File: config.mk
export PLATFORM = ihp-sg13g2
export DESIGN_NAME = instr_fetch_unit
export DESIGN_NICKNAME = d
export VERILOG_FILES = /design/src/rtl/fetch_pkg.sv /design/src/rtl/fetch_buffer.sv /design/src/rtl/instr_fetch_unit.sv
export SDC_FILE = /design/constraint.sdc
export NUM_CORES = 1
export LEC_CHECK = 0
export CAP_MARGIN = 20
export CORE_UTILIZATION = 62
export CTS_BUF_LIST = sg13g2_buf_4 sg13g2_buf_8 sg13g2_buf_16
export CTS_CLUSTER_SIZE = 7
export DETAILED_ROUTE_END_ITERATION = 6
export DONT_BUFFER_PORTS = 1
export GPL_TIMING_DRIVEN = 1
export PLACE_DENSITY = 0.82
export SLEW_MARGIN = 0
export SYNTH_ARGS = -nofsm -noshare
export SYNTH_HDL_FRONTEND = slang
export SYNTH_HIERARCHICAL = 1
export SYNTH_SLANG_ARGS = --single-unit
File: constraint.sdc
create_clock -name clk -period 2.7 [get_ports clk]
set_input_delay 0.27 -clock clk [delete_from_list [all_inputs] [get_ports clk]]
set_output_delay 0.27 -clock clk [all_outputs]
set_load 0.03 [all_outputs]
File: src/rtl/fetch_pkg.sv
// Shared types and defaults for the instruction fetch unit: FSM states,
// bus widths, halt opcode and the position of the opcode field in a word.
package fetch_pkg;

   typedef enum logic [1:0] {
      IDLE = 2'd0,
      RUN  = 2'd1,
      HALT = 2'd2
   } fetch_state_e;

   localparam int ADDR_W_DEF = 4;
   localparam int DATA_W_DEF = 20;

   localparam int OPC_HI = 19;
   localparam int OPC_LO = 16;
   localparam int OPC_W  = OPC_HI - OPC_LO + 1;

   localparam logic [OPC_W-1:0] HALT_OPCODE_DEF = 4'hF;

   function automatic logic [OPC_W-1:0] opcode_of(input logic [DATA_W_DEF-1:0] word);
      return word[OPC_HI:OPC_LO];
   endfunction

endpackage

File: src/rtl/fetch_buffer.sv
// Two-entry FIFO of {pc, data} pairs between the register-file return path
// and the decoder handshake; head is held in registers so outputs are glitch-free.
module fetch_buffer
   import fetch_pkg::*;
#(
   parameter int ADDR_W = ADDR_W_DEF,
   parameter int DATA_W = DATA_W_DEF
) (
   input  logic              clk,
   input  logic              reset,
   input  logic              push,
   input  logic [ADDR_W-1:0] push_pc,
   input  logic [DATA_W-1:0] push_data,
   input  logic              pop,
   input  logic              flush,
   output logic [1:0]        count,
   output logic              head_valid,
   output logic [ADDR_W-1:0] head_pc,
   output logic [DATA_W-1:0] head_data
);

   logic [ADDR_W-1:0] tail_pc;
   logic [DATA_W-1:0] tail_data;

   // NOTE: the two storage slots are reset as well, so the head outputs read
   // zero out of reset instead of whatever the flops powered up with.
   always_ff @(posedge clk or negedge reset) begin
      if (!reset) begin
         count     <= 2'd0;
         head_pc   <= '0;
         head_data <= '0;
         tail_pc   <= '0;
         tail_data <= '0;
      end else if (flush) begin
         count <= 2'd0;
      end else begin
         case ({push, pop})
            2'b10: begin
               if (count == 2'd0) begin
                  head_pc   <= push_pc;
                  head_data <= push_data;
               end else begin
                  tail_pc   <= push_pc;
                  tail_data <= push_data;
               end
               count <= count + 2'd1;
            end
            2'b01: begin
               head_pc   <= tail_pc;
               head_data <= tail_data;
               count     <= count - 2'd1;
            end
            2'b11: begin
               // occupancy is unchanged; the incoming word lands behind whatever remains
               if (count == 2'd1) begin
                  head_pc   <= push_pc;
                  head_data <= push_data;
               end else begin
                  head_pc   <= tail_pc;
                  head_data <= tail_data;
                  tail_pc   <= push_pc;
                  tail_data <= push_data;
               end
            end
            default: ;
         endcase
      end
   end

   assign head_valid = (count != 2'd0);

endmodule

File: src/rtl/instr_fetch_unit.sv
// Read-side initiator for register_file: PC, FSM, issue and squash logic feeding
// a 2-entry buffer to the decoder. Optional halt-opcode detection under FETCH_HALT_EN.
module instr_fetch_unit
   import fetch_pkg::*;
#(
   parameter int ADDR_W = ADDR_W_DEF,
   parameter int DATA_W = DATA_W_DEF
`ifdef FETCH_HALT_EN
   ,
   parameter logic [OPC_W-1:0] HALT_OPCODE = HALT_OPCODE_DEF
`endif
) (
   input  logic              clk,
   input  logic              reset,
   input  logic              start,
   input  logic              jump_valid,
   input  logic [ADDR_W-1:0] jump_addr,
   output logic [ADDR_W-1:0] rf_address,
   output logic              rf_rd,
   input  logic [DATA_W-1:0] rf_out_data,
   output logic              instr_valid,
   output logic [DATA_W-1:0] instr_data,
   output logic [ADDR_W-1:0] instr_pc,
   input  logic              instr_ready,
   output logic              busy,
   output logic              halted
);

   fetch_state_e      state;
   logic [ADDR_W-1:0] pc;
   logic              ret_pend;
   logic [ADDR_W-1:0] ret_pc;
   logic [1:0]        count;
   logic              pop;
   logic              push;
   logic [2:0]        load;
   logic              issue;
   logic [ADDR_W-1:0] issue_addr;
   logic              halt_block;
   logic              halt_squash;

`ifdef FETCH_HALT_EN
   logic halt_buf;
   logic ret_is_halt;
   logic head_is_halt;

   assign ret_is_halt  = ret_pend && (opcode_of(rf_out_data) == HALT_OPCODE);
   assign head_is_halt = instr_valid && (opcode_of(instr_data) == HALT_OPCODE);
   assign halt_block   = halt_buf || ret_is_halt;
   // the read trailing the halt word is dropped as it moves into the return stage
   assign halt_squash  = ret_is_halt && !jump_valid;

   always_ff @(posedge clk or negedge reset) begin
      if (!reset)
         halt_buf <= 1'b0;
      else if (jump_valid || (pop && head_is_halt))
         halt_buf <= 1'b0;
      else if (ret_is_halt)
         halt_buf <= 1'b1;
   end
`else
   assign halt_block  = 1'b0;
   assign halt_squash = 1'b0;
`endif

   // NOTE: every always_comb output gets a default first so no path can infer a latch.
   always_comb begin
      pop        = instr_valid && instr_ready;
      push       = ret_pend && !jump_valid;
      load       = 3'(count) + 3'(rf_rd) + 3'(ret_pend) - 3'(pop);
      issue      = 1'b0;
      issue_addr = pc;
      if (jump_valid) begin
         issue      = 1'b1;
         issue_addr = jump_addr;
      end else if (start && state != RUN) begin
         issue      = 1'b1;
         issue_addr = '0;
      end else if (state == RUN && !halt_block && load < 3'd2) begin
         issue = 1'b1;
      end
   end

   always_ff @(posedge clk or negedge reset) begin
      if (!reset) begin
         state      <= IDLE;
         busy       <= 1'b0;
         halted     <= 1'b0;
         pc         <= '0;
         rf_rd      <= 1'b0;
         rf_address <= '0;
         ret_pend   <= 1'b0;
         ret_pc     <= '0;
      end else begin
         rf_rd <= issue;
         if (issue) begin
            rf_address <= issue_addr;
            pc         <= issue_addr + ADDR_W'(1);
         end
         // a jump squashes the read currently being sampled by the register file
         ret_pend <= rf_rd && !jump_valid && !halt_squash;
         ret_pc   <= rf_address;

         if (jump_valid || (start && state != RUN)) begin
            state  <= RUN;
            busy   <= 1'b1;
            halted <= 1'b0;
         end
`ifdef FETCH_HALT_EN
         else if (state == RUN && pop && head_is_halt) begin
            state  <= HALT;
            busy   <= 1'b1;
            halted <= 1'b1;
         end
`endif
      end
   end

   fetch_buffer #(
      .ADDR_W (ADDR_W),
      .DATA_W (DATA_W)
   ) u_buffer (
      .clk        (clk),
      .reset      (reset),
      .push       (push),
      .push_pc    (ret_pc),
      .push_data  (rf_out_data),
      .pop        (pop),
      .flush      (jump_valid),
      .count      (count),
      .head_valid (instr_valid),
      .head_pc    (instr_pc),
      .head_data  (instr_data)
   );

endmodule

==> reports/results.ini, run 1 <==
[routing]
num_vias = 1788
first_pass_iters = 4
drc = 0
via_per_inst = 6.43
wire_per_inst_um = 32.6
drt_iter0_drc = 72
routed_wl_um = 9060
drtAntennaViolNets = 0

[cells_and_area]
fin_nets = 294
drive_gt1_frac = 0.0899
insertedDiodeCount = 0
num-fill-cells = 293
regArea_mm2 = 0.00318
stdcell_count = 278
area_delta_synth_final_pct = 20.6
multi_input_area_mm2 = 0.00195

[synth]
synth-seq-cells = 65
synth_cell_type_count = 29
ys_warn_count = 4
synth_seq_area_share = 0.586
synthCells = 213
syn_area_mm2 = 0.00543
synth_fp_nets = 242
syn_avg_cell_area_um2 = 25.5

[global_routing]
grt_pass1_wl_um = 13500
grt_pass1_vias = 1942
grt-ovfl-total = 0
track_usage = 0.0761
antenna_found_initial = 0
grt_max_degree = 66

[sta]
setup_viol = 0
hold_violations = 0
hold_slack_ns = 0.0467
drv_slew = 0
drv_fanout = 1
setup_ws_ns = 0.711
worst_slew_pin_slew_ns = 0.459
skew_ns = 0.00461
slew_headroom = 0.817
max_freq_ghz = 0.503
period_needed_ns = 1.99
rsz0062_at_grt = false
fin_setup_tns_ns = 0
finalCritPeriodShare = 0.737

[place]
pre_cts_ws_ns = 0.767
gp_congestion = 0.518
hpwl_um = 6000
placed_cells = 211
port_buffers = 0

[power_and_ir_drop]
p_seq_frac = 0.543
comb_power_share = 0.160
netSwitchingFraction = 0.232
p_total_mw = 4.26
intPower_mw = 3.27
switching_power_mw = 0.988
ir_drop_v = 0.00279
power_frac_clock = 0.297
p_leak_nw = 185
p_per_area_mw_per_mm2 = 650

[critical_path]
cp.arrival_ns = 2.32
crit_slowest_cell = buf_1
ff2ff_path_depth = 9
startpoint = u_buffer/count[1]
end_kind = register
worst_setup_path_start_kind = register
path_cells = nor2_1 > inv_1 > nand2_1 > inv_1 > xor2_1 > o21ai_1 > buf_1 > buf_1 > mux2_1
reg2reg_from = u_buffer/count[1]
path_class = reg2reg
path_max_fanout = 8
max_stage_delay_ns = 0.27
required_ns = 3.03

[clock_tree]
cts_tree = built
cts_setup_buffers = 0
hold_buffers = 24
insertion_delay_ns = 0.45
cts.reportedPaths.clkPinSlew_ns = 0.03
numCtsBuffers = 17
cts.sinks = 65
ctsHtreeMaxLevel = 4
ctsRootBufferMaster = buf_4
cts_resized = 0
cts_buffer_depth = 2

[min_path]
hold_class = in2reg
hold_path_depth = 2
min_from = rf_out_data[10]

[outcome]
status = finished with violations
violations = fanout limit

[floorplanning]
die_area_mm2 = 0.0165
ios = 61
nWellTaps = 0
core_mm2 = 0.00845
rows = 24
die_width_um = 129
start_util = 0.643
chipHeight_um = 129

[run]
drv_cap = 0

## cells in the mapped netlist
master    instances  area share
xor2_1            3      0.0080
tielo             1      0.0013
nor4_1            2      0.0040
buf_16            2       0.017
o21ai_1           6       0.010
nor4_2            1      0.0040
nand2b_1          4      0.0067
nand2_1           5      0.0067
nand3b_1          1      0.0023
dfrbpq_1         65        0.59
inv_4             1      0.0020
and4_1            1      0.0027
buf_4             5       0.013
inv_1             7      0.0070
xnor2_1           1      0.0027
nand4_1           1      0.0020
a221oi_1          1      0.0027
mux2_2            5       0.018
nor2b_2           1      0.0023
a21o_1            3      0.0070
nand3_1           2      0.0033
a22oi_1           2      0.0040
nor2b_1           4      0.0067
buf_1             1      0.0013
nor3_1            2      0.0033
nor2_1            6      0.0080
buf_8             3       0.013
mux2_1           75        0.25
and2_1            2      0.0033
## critical path: cells and delay by family, from the launching register on
family                    cells  cell delay [ns]
AOI/OAI and AO/OA             1             0.17
buffers and inverters         4             0.87
xor gates and xnor gates      1             0.15
DFF                           1             0.26
muxes                         1             0.21
and+or+nand+nor               2             0.22
## sequential cells by signal, summed over array words and instances (netlist names), 2 cells and up
name and cells:
pc 4, u_buffer/tail_pc 4, u_buffer/head_data 20, u_buffer/head_pc 4
ret_pc 4, u_buffer/tail_data 20, rf_address 4, u_buffer/count 2
## power by group through the flow
| stage | registers (mW) | logic, mW | clock network [mW] |
|---|---|---|---|
| 2_1_floorplan | 2.24 | 0.611 | 0 |
| 3_3_place_gp | 2.32 | 0.594 | 0 |
| 3_5_place_dp | 2.33 | 0.631 | 0 |
| 4_1_cts | 2.33 | 0.675 | 1.28 |
| 5_1_grt | 2.36 | 0.737 | 1.33 |
| 6_report | 2.31 | 0.680 | 1.26 |
## worst paths after layout
kind	end	slack (ns)
worst max-delay path	u_buffer/tail_data[19]	0.71
worst min-delay path	u_buffer/head_data[10]	0.05
worst max register to register	u_buffer/tail_data[19]	0.71
worst min register to register	u_buffer/tail_data[11]	0.32
max in group asynchronous	u_buffer/head_data[16]	1.46
min in group asynchronous	u_buffer/tail_data[5]	0.46
## area by class of cell
type,count,area share
tie,1,0.00111
clock inverter,15,0.0125
inverter,8,0.00748
multi-input combinational,128,0.298
clock buffer,17,0.113
sequential,65,0.486
timing repair buffer,44,0.0820
## cells in the final DEF, fill, tap and decap left out, drive strengths merged
master        n
mux2         80
dfrbpq       65
buf          37
dlygate4sd3  24
inv          23
nor2          6
o21ai         6
nand2         5
nor2b         5
nand2b        4
a21o          3
xor2          3
nor4          3
nand3         2
nor3          2
and2          2
a22oi         2
and4          1
a221oi        1
nand4         1
tielo         1
nand3b        1
xnor2         1
## metal layers
| metal | track usage | routed length, um | up-vias |
|---|---|---|---|
| Metal2 | 0.195 | 5040 | 847 |
| Metal3 | 0.117 | 3910 | 20 |
| Metal1 | - | - | 921 |
| Metal4 | 0.00115 | 106 | 0 |
| Metal5 | 0 | 0 | - |
## stage by stage
step / cell area [um^2] / util
floorplan: 5430 / -
global placement: 5250 / 0.622
detailed placement: 5250 / 0.622
CTS: 6470 / 0.766
global route: 6550 / 0.775
finish: 6550 / 0.775
## cell families (layout without fill, tap and decap cells)
family,count (synthesis),after routing,synth area share
AOI/OAI and AO/OA,12,12,0.0237
other,1,1,0.00134
xor gates and xnor gates,4,4,0.0107
and+or+nand+nor,32,32,0.0555
muxes,80,80,0.269
DFF,65,65,0.586
buffers and inverters,19,84,0.0535
Power figures use the tool's default switching activity.
==> run 2, diff against run 1 <==
CORE_UTILIZATION = 55   (was 62)
PLACE_DENSITY = 0.77   (was 0.82)
clock period = 1.6 ns   (was 2.7 ns; I/O delays follow)
==> reports/results.ini, run 2 (synthesis results as in run 1) <==
[clock_tree]
cts.sinks = 65
cts.reportedPaths.clkPinSlew_ns = 0.03
ctsHtreeMaxLevel = 4
cts_tree = built
insertion_delay_ns = 0.45
cts_buffer_depth = 2
numCtsBuffers = 17
ctsRootBufferMaster = buf_4
cts_setup_buffers = 0

[cells_and_area]
drive_gt1_frac = 0.133
fin_nets = 287
num-fill-cells = 359
largestRegisters = u_buffer/head_data x20, u_buffer/tail_data x20
multi_input_area_mm2 = 0.00195
stdcell_count = 271
area_delta_synth_final_pct = 20.9
insertedDiodeCount = 0
final_common_cell = mux2_1
final_cell_mix = 75 x mux2_1, 64 x dfrbpq_1, 24 x dlygate4sd3_1
regArea_mm2 = 0.00319

[critical_path]
crit_slowest_cell = dfrbpq_1
path_cells = nor2_1 > inv_1 > nand2_1 > inv_2 > xor2_1 > o21ai_1 > buf_8 > buf_2 > mux2_1
path_max_fanout = 8
path_class = reg2reg
cp_top_family = buffers and inverters
ff2ff_path_depth = 9
r2r_end = u_buffer/tail_data[5]
max_stage_delay_ns = 0.24
cp.buffers_inverters = 4
r2r_setup_slack_ns = 0.13
reg2reg_from = u_buffer/count[0]
required_ns = 1.93
end_kind = register
cp.arrival_ns = 1.81
worst_setup_path_start_kind = register

[min_path]
hold_path_depth = 3
hold_class = in2reg
hold-path-endpoint = rf_address[2]
min_from = jump_valid

[sta]
hold_slack_ns = 0.0158
setup_ws_ns = 0.127
finalCritPeriodShare = 0.921
skew_ns = 0.00797
hold_violations = 0
max_freq_ghz = 0.679
fin_setup_tns_ns = 0
drv_fanout = 2
worst_slew_pin_slew_ns = 0.324
slew_headroom = 0.871
period_needed_ns = 1.47
setup_viol = 0
drv_slew = 0

[place]
pre_cts_ws_ns = 0.0689
hpwl_um = 6320
gp_congestion = 0.490
port_buffers = 0
placed_cells = 214

[global_routing]
gr-usage-metal2 = 0.199
grt_pass1_vias = 1945
grt-ovfl-total = 0
top_usage_layer = Metal2
use_metal4 = 0.00261
grt_util_metal3 = 0.0998
grt_pass1_wl_um = 14000
track_usage = 0.0724
grt_max_degree = 66
antenna_found_initial = 0

[outcome]
violations = fanout limit
status = finished with violations

[floorplanning]
rows = 25
nWellTaps = 0
die_width_um = 134
die_area_mm2 = 0.0181
chipHeight_um = 134
ios = 61
start_util = 0.581
core_mm2 = 0.00934

[routing]
drt_iter0_drc = 115
via_per_inst = 6.70
drtAntennaViolNets = 0
wire_per_inst_um = 32.9
routed_wl_um = 8930
num_vias = 1815
drc = 0
first_pass_iters = 4

[power_and_ir_drop]
p_per_area_mw_per_mm2 = 1100
ir_drop_v = 0.00631
p_leak_nw = 241
p_total_mw = 7.23

[run]
drv_cap = 0

run 2: cell type report:
type,count,share of cell area
clock buffers,17,0.113
tie cells,1,0.00110
inverters,8,0.00773
flip-flops and latches,65,0.485
clock inverters,15,0.0124
multi-input cells,128,0.297
repair buffers,37,0.0843
run 2: how the worst max path moves through the flow:
stage,startpoint,to,slack (ns),cells after the start
global placement,u_buffer/count[1],rf_address[0],0.20,9
CTS,u_buffer/count[1],u_buffer/tail_data[18],0.05,9
finish,u_buffer/count[0],u_buffer/tail_data[5],0.13,9
floorplan,u_buffer/count[1],rf_address[0],0.22,9
detailed placement,u_buffer/count[1],u_buffer/tail_data[18],0.07,9
global route,u_buffer/count[0],u_buffer/tail_data[8],-0.005,9
run 2: power breakdown:
| group | internal [mW] | switching (mW) | total [mW] |
|---|---|---|---|
| sequential | 3.25 | 0.661 | 3.91 |
| clock | 1.55 | 0.594 | 2.15 |
| combinational | 0.737 | 0.435 | 1.17 |
| total | 5.54 | 1.69 | 7.23 |
run 2: metrics by stage:
stage | utilization | instance area, um^2
floorplan | - | 5430
global placement | 0.567 | 5300
detailed placement | 0.567 | 5300
CTS | 0.696 | 6500
global route | 0.703 | 6570
finish | 0.703 | 6570
run 2: per-layer routing:
layer | part of all wire | wire [um]
Metal5 | 0 | 0
Metal4 | 0.016 | 139
Metal3 | 0.41 | 3620
Metal2 | 0.58 | 5170
run 2: repair_timing:
action                                  4_1_cts  5_1_grt
resized for setup                             0        4
hold buffers                                 23        2
hold endpoints to repair                    112       65
endpoints found under the setup margin        0       44
run 2: tightest hold or removal path, delay by kind of cell:
kind / cells / cell delay (ns)
simple gates: 1 / 0.03
compound gates: 1 / 0.10
mux: 1 / 0.14
==> run 3, diff against run 2 <==
HOLD_SLACK_MARGIN = 0.02   (was default)
==> reports/results.ini, run 3 (synthesis results as in run 1) <==
[outcome]
status = finished with violations
violations = fanout limit

[floorplanning]
die_width_um = 134
ios = 61
chipHeight_um = 134
start_util = 0.581
rows = 25
nWellTaps = 0
die_area_mm2 = 0.0181
core_mm2 = 0.00934

[cells_and_area]
num-fill-cells = 358
largestRegisters = u_buffer/head_data x20, u_buffer/tail_data x20
utilization = 0.705
insertedDiodeCount = 0
regArea_mm2 = 0.00319
multi_input_area_mm2 = 0.00195
final_common_cell = mux2_1
final_cell_mix = 75 x mux2_1, 64 x dfrbpq_1, 25 x dlygate4sd3_1
area_delta_synth_final_pct = 21.2
fin_nets = 288
drive_gt1_frac = 0.132

[clock_tree]
cts_setup_buffers = 0
cts_buffer_depth = 2
numCtsBuffers = 17
ctsRootBufferMaster = buf_4
cts_tree = built
insertion_delay_ns = 0.45
ctsHtreeMaxLevel = 4
cts.sinks = 65
cts.reportedPaths.clkPinSlew_ns = 0.03

[critical_path]
path_max_fanout = 8
cp.arrival_ns = 1.81
path_cells = nor2_1 > inv_1 > nand2_1 > inv_2 > xor2_1 > o21ai_1 > buf_8 > buf_2 > mux2_1
worst_setup_path_start_kind = register
path_class = reg2reg
max_stage_delay_ns = 0.24
end_kind = register
crit_slowest_cell = dfrbpq_1
ff2ff_path_depth = 9
startpoint = u_buffer/count[0]
r2r_end = u_buffer/tail_data[5]
required_ns = 1.93
r2r_setup_slack_ns = 0.12
crit_end = u_buffer/tail_data[5]
reg2reg_from = u_buffer/count[0]

[sta]
slew_headroom = 0.871
max_freq_ghz = 0.678
finalCritPeriodShare = 0.922
drv_slew = 0
worst_slew_pin_slew_ns = 0.323
setup_viol = 0
drv_fanout = 2
setup_ws_ns = 0.125
hold_violations = 0
skew_ns = 0.00807
period_needed_ns = 1.48

[place]
hpwl_um = 6320
pre_cts_ws_ns = 0.0689
port_buffers = 0
gp_congestion = 0.490

[global_routing]
grt_util_metal3 = 0.0996
grt_pass1_wl_um = 14000
grt-ovfl-total = 0
grt_pass1_vias = 1942
grt_max_degree = 66
gr-usage-metal2 = 0.199
top_usage_layer = Metal2
use_metal4 = 0.00261
antenna_found_initial = 0
track_usage = 0.0723

[min_path]
min_from = jump_valid
hold_class = in2reg
hold_path_depth = 3

[routing]
num_vias = 1823
wl_metal2_um = 5170
metal3_wirelength_um = 3600
drc = 0
routed_wl_um = 8930
first_pass_iters = 4
drt_iter0_drc = 107
wire_per_inst_um = 32.8
metal4_length_um = 147
drtAntennaViolNets = 0
via_per_inst = 6.70

[power_and_ir_drop]
p_leak_nw = 240
p_per_area_mw_per_mm2 = 1100
ir_drop_v = 0.00631

[run]
drv_cap = 0

==> run 3: metal layers <==
metal / vias up / part of all wire
Metal1: 916 / -
Metal2: 877 / 0.58
Metal3: 30 / 0.40
Metal4: 0 / 0.016
Metal5: - / 0
==> run 3: timing repair <==
item / 4_1_cts / 5_1_grt
hold endpoints to repair: 113 / 65
hold buffers: 24 / 2
setup endpoints to repair: 0 / 44
resized for setup: 0 / 4
==> run 3: stage by stage <==
stage               cells  area, um^2  setup TNS (ns)  total power, mW  hold WS [ns]
floorplan             213        5430               0             4.82         0.216
global placement      214        5300               0             4.94         0.223
detailed placement    214        5300               0             5.04         0.223
CTS                   270        6520               0             7.26        -0.181
global route          272        6580        -0.00473             7.54        0.0274
finish                272        6580               0             7.23        0.0161
==> run 3: report_power, final <==
part	switching, mW	internal, mW	total, mW
logic	0.435	0.738	1.17
registers	0.660	3.25	3.91
clock network	0.593	1.55	2.14
total	1.69	5.54	7.23
==> run 3: area by class of cell <==
type / instances / area share
Clock buffer: 17 / 0.112
Clock inverter: 15 / 0.0124
Inverter: 8 / 0.00772
Multi-Input combinational cell: 128 / 0.296
Sequential cell: 65 / 0.484
Tie cell: 1 / 0.00110
Timing Repair Buffer: 38 / 0.0865
==> run 3: worst min-delay path by stage <==
stage / endpoint / slack (ns)
2_1_floorplan: u_buffer/count[0] / 0.22
3_3_place_gp: ret_pend / 0.22
3_5_place_dp: ret_pend / 0.22
4_1_cts: u_buffer/tail_data[13] / -0.18
5_1_grt: rf_address[2] / 0.03
6_report: rf_address[2] / 0.02
==> run 3: critical path: cells and delay by family (launching register included) <==
kind                      cells  cell delay (ns)
AOI/OAI and AO/OA             1             0.17
DFF                           1             0.24
xor gates and xnor gates      1             0.13
and+or+nand+nor               2             0.17
muxes                         1             0.20
buffers and inverters         4             0.42
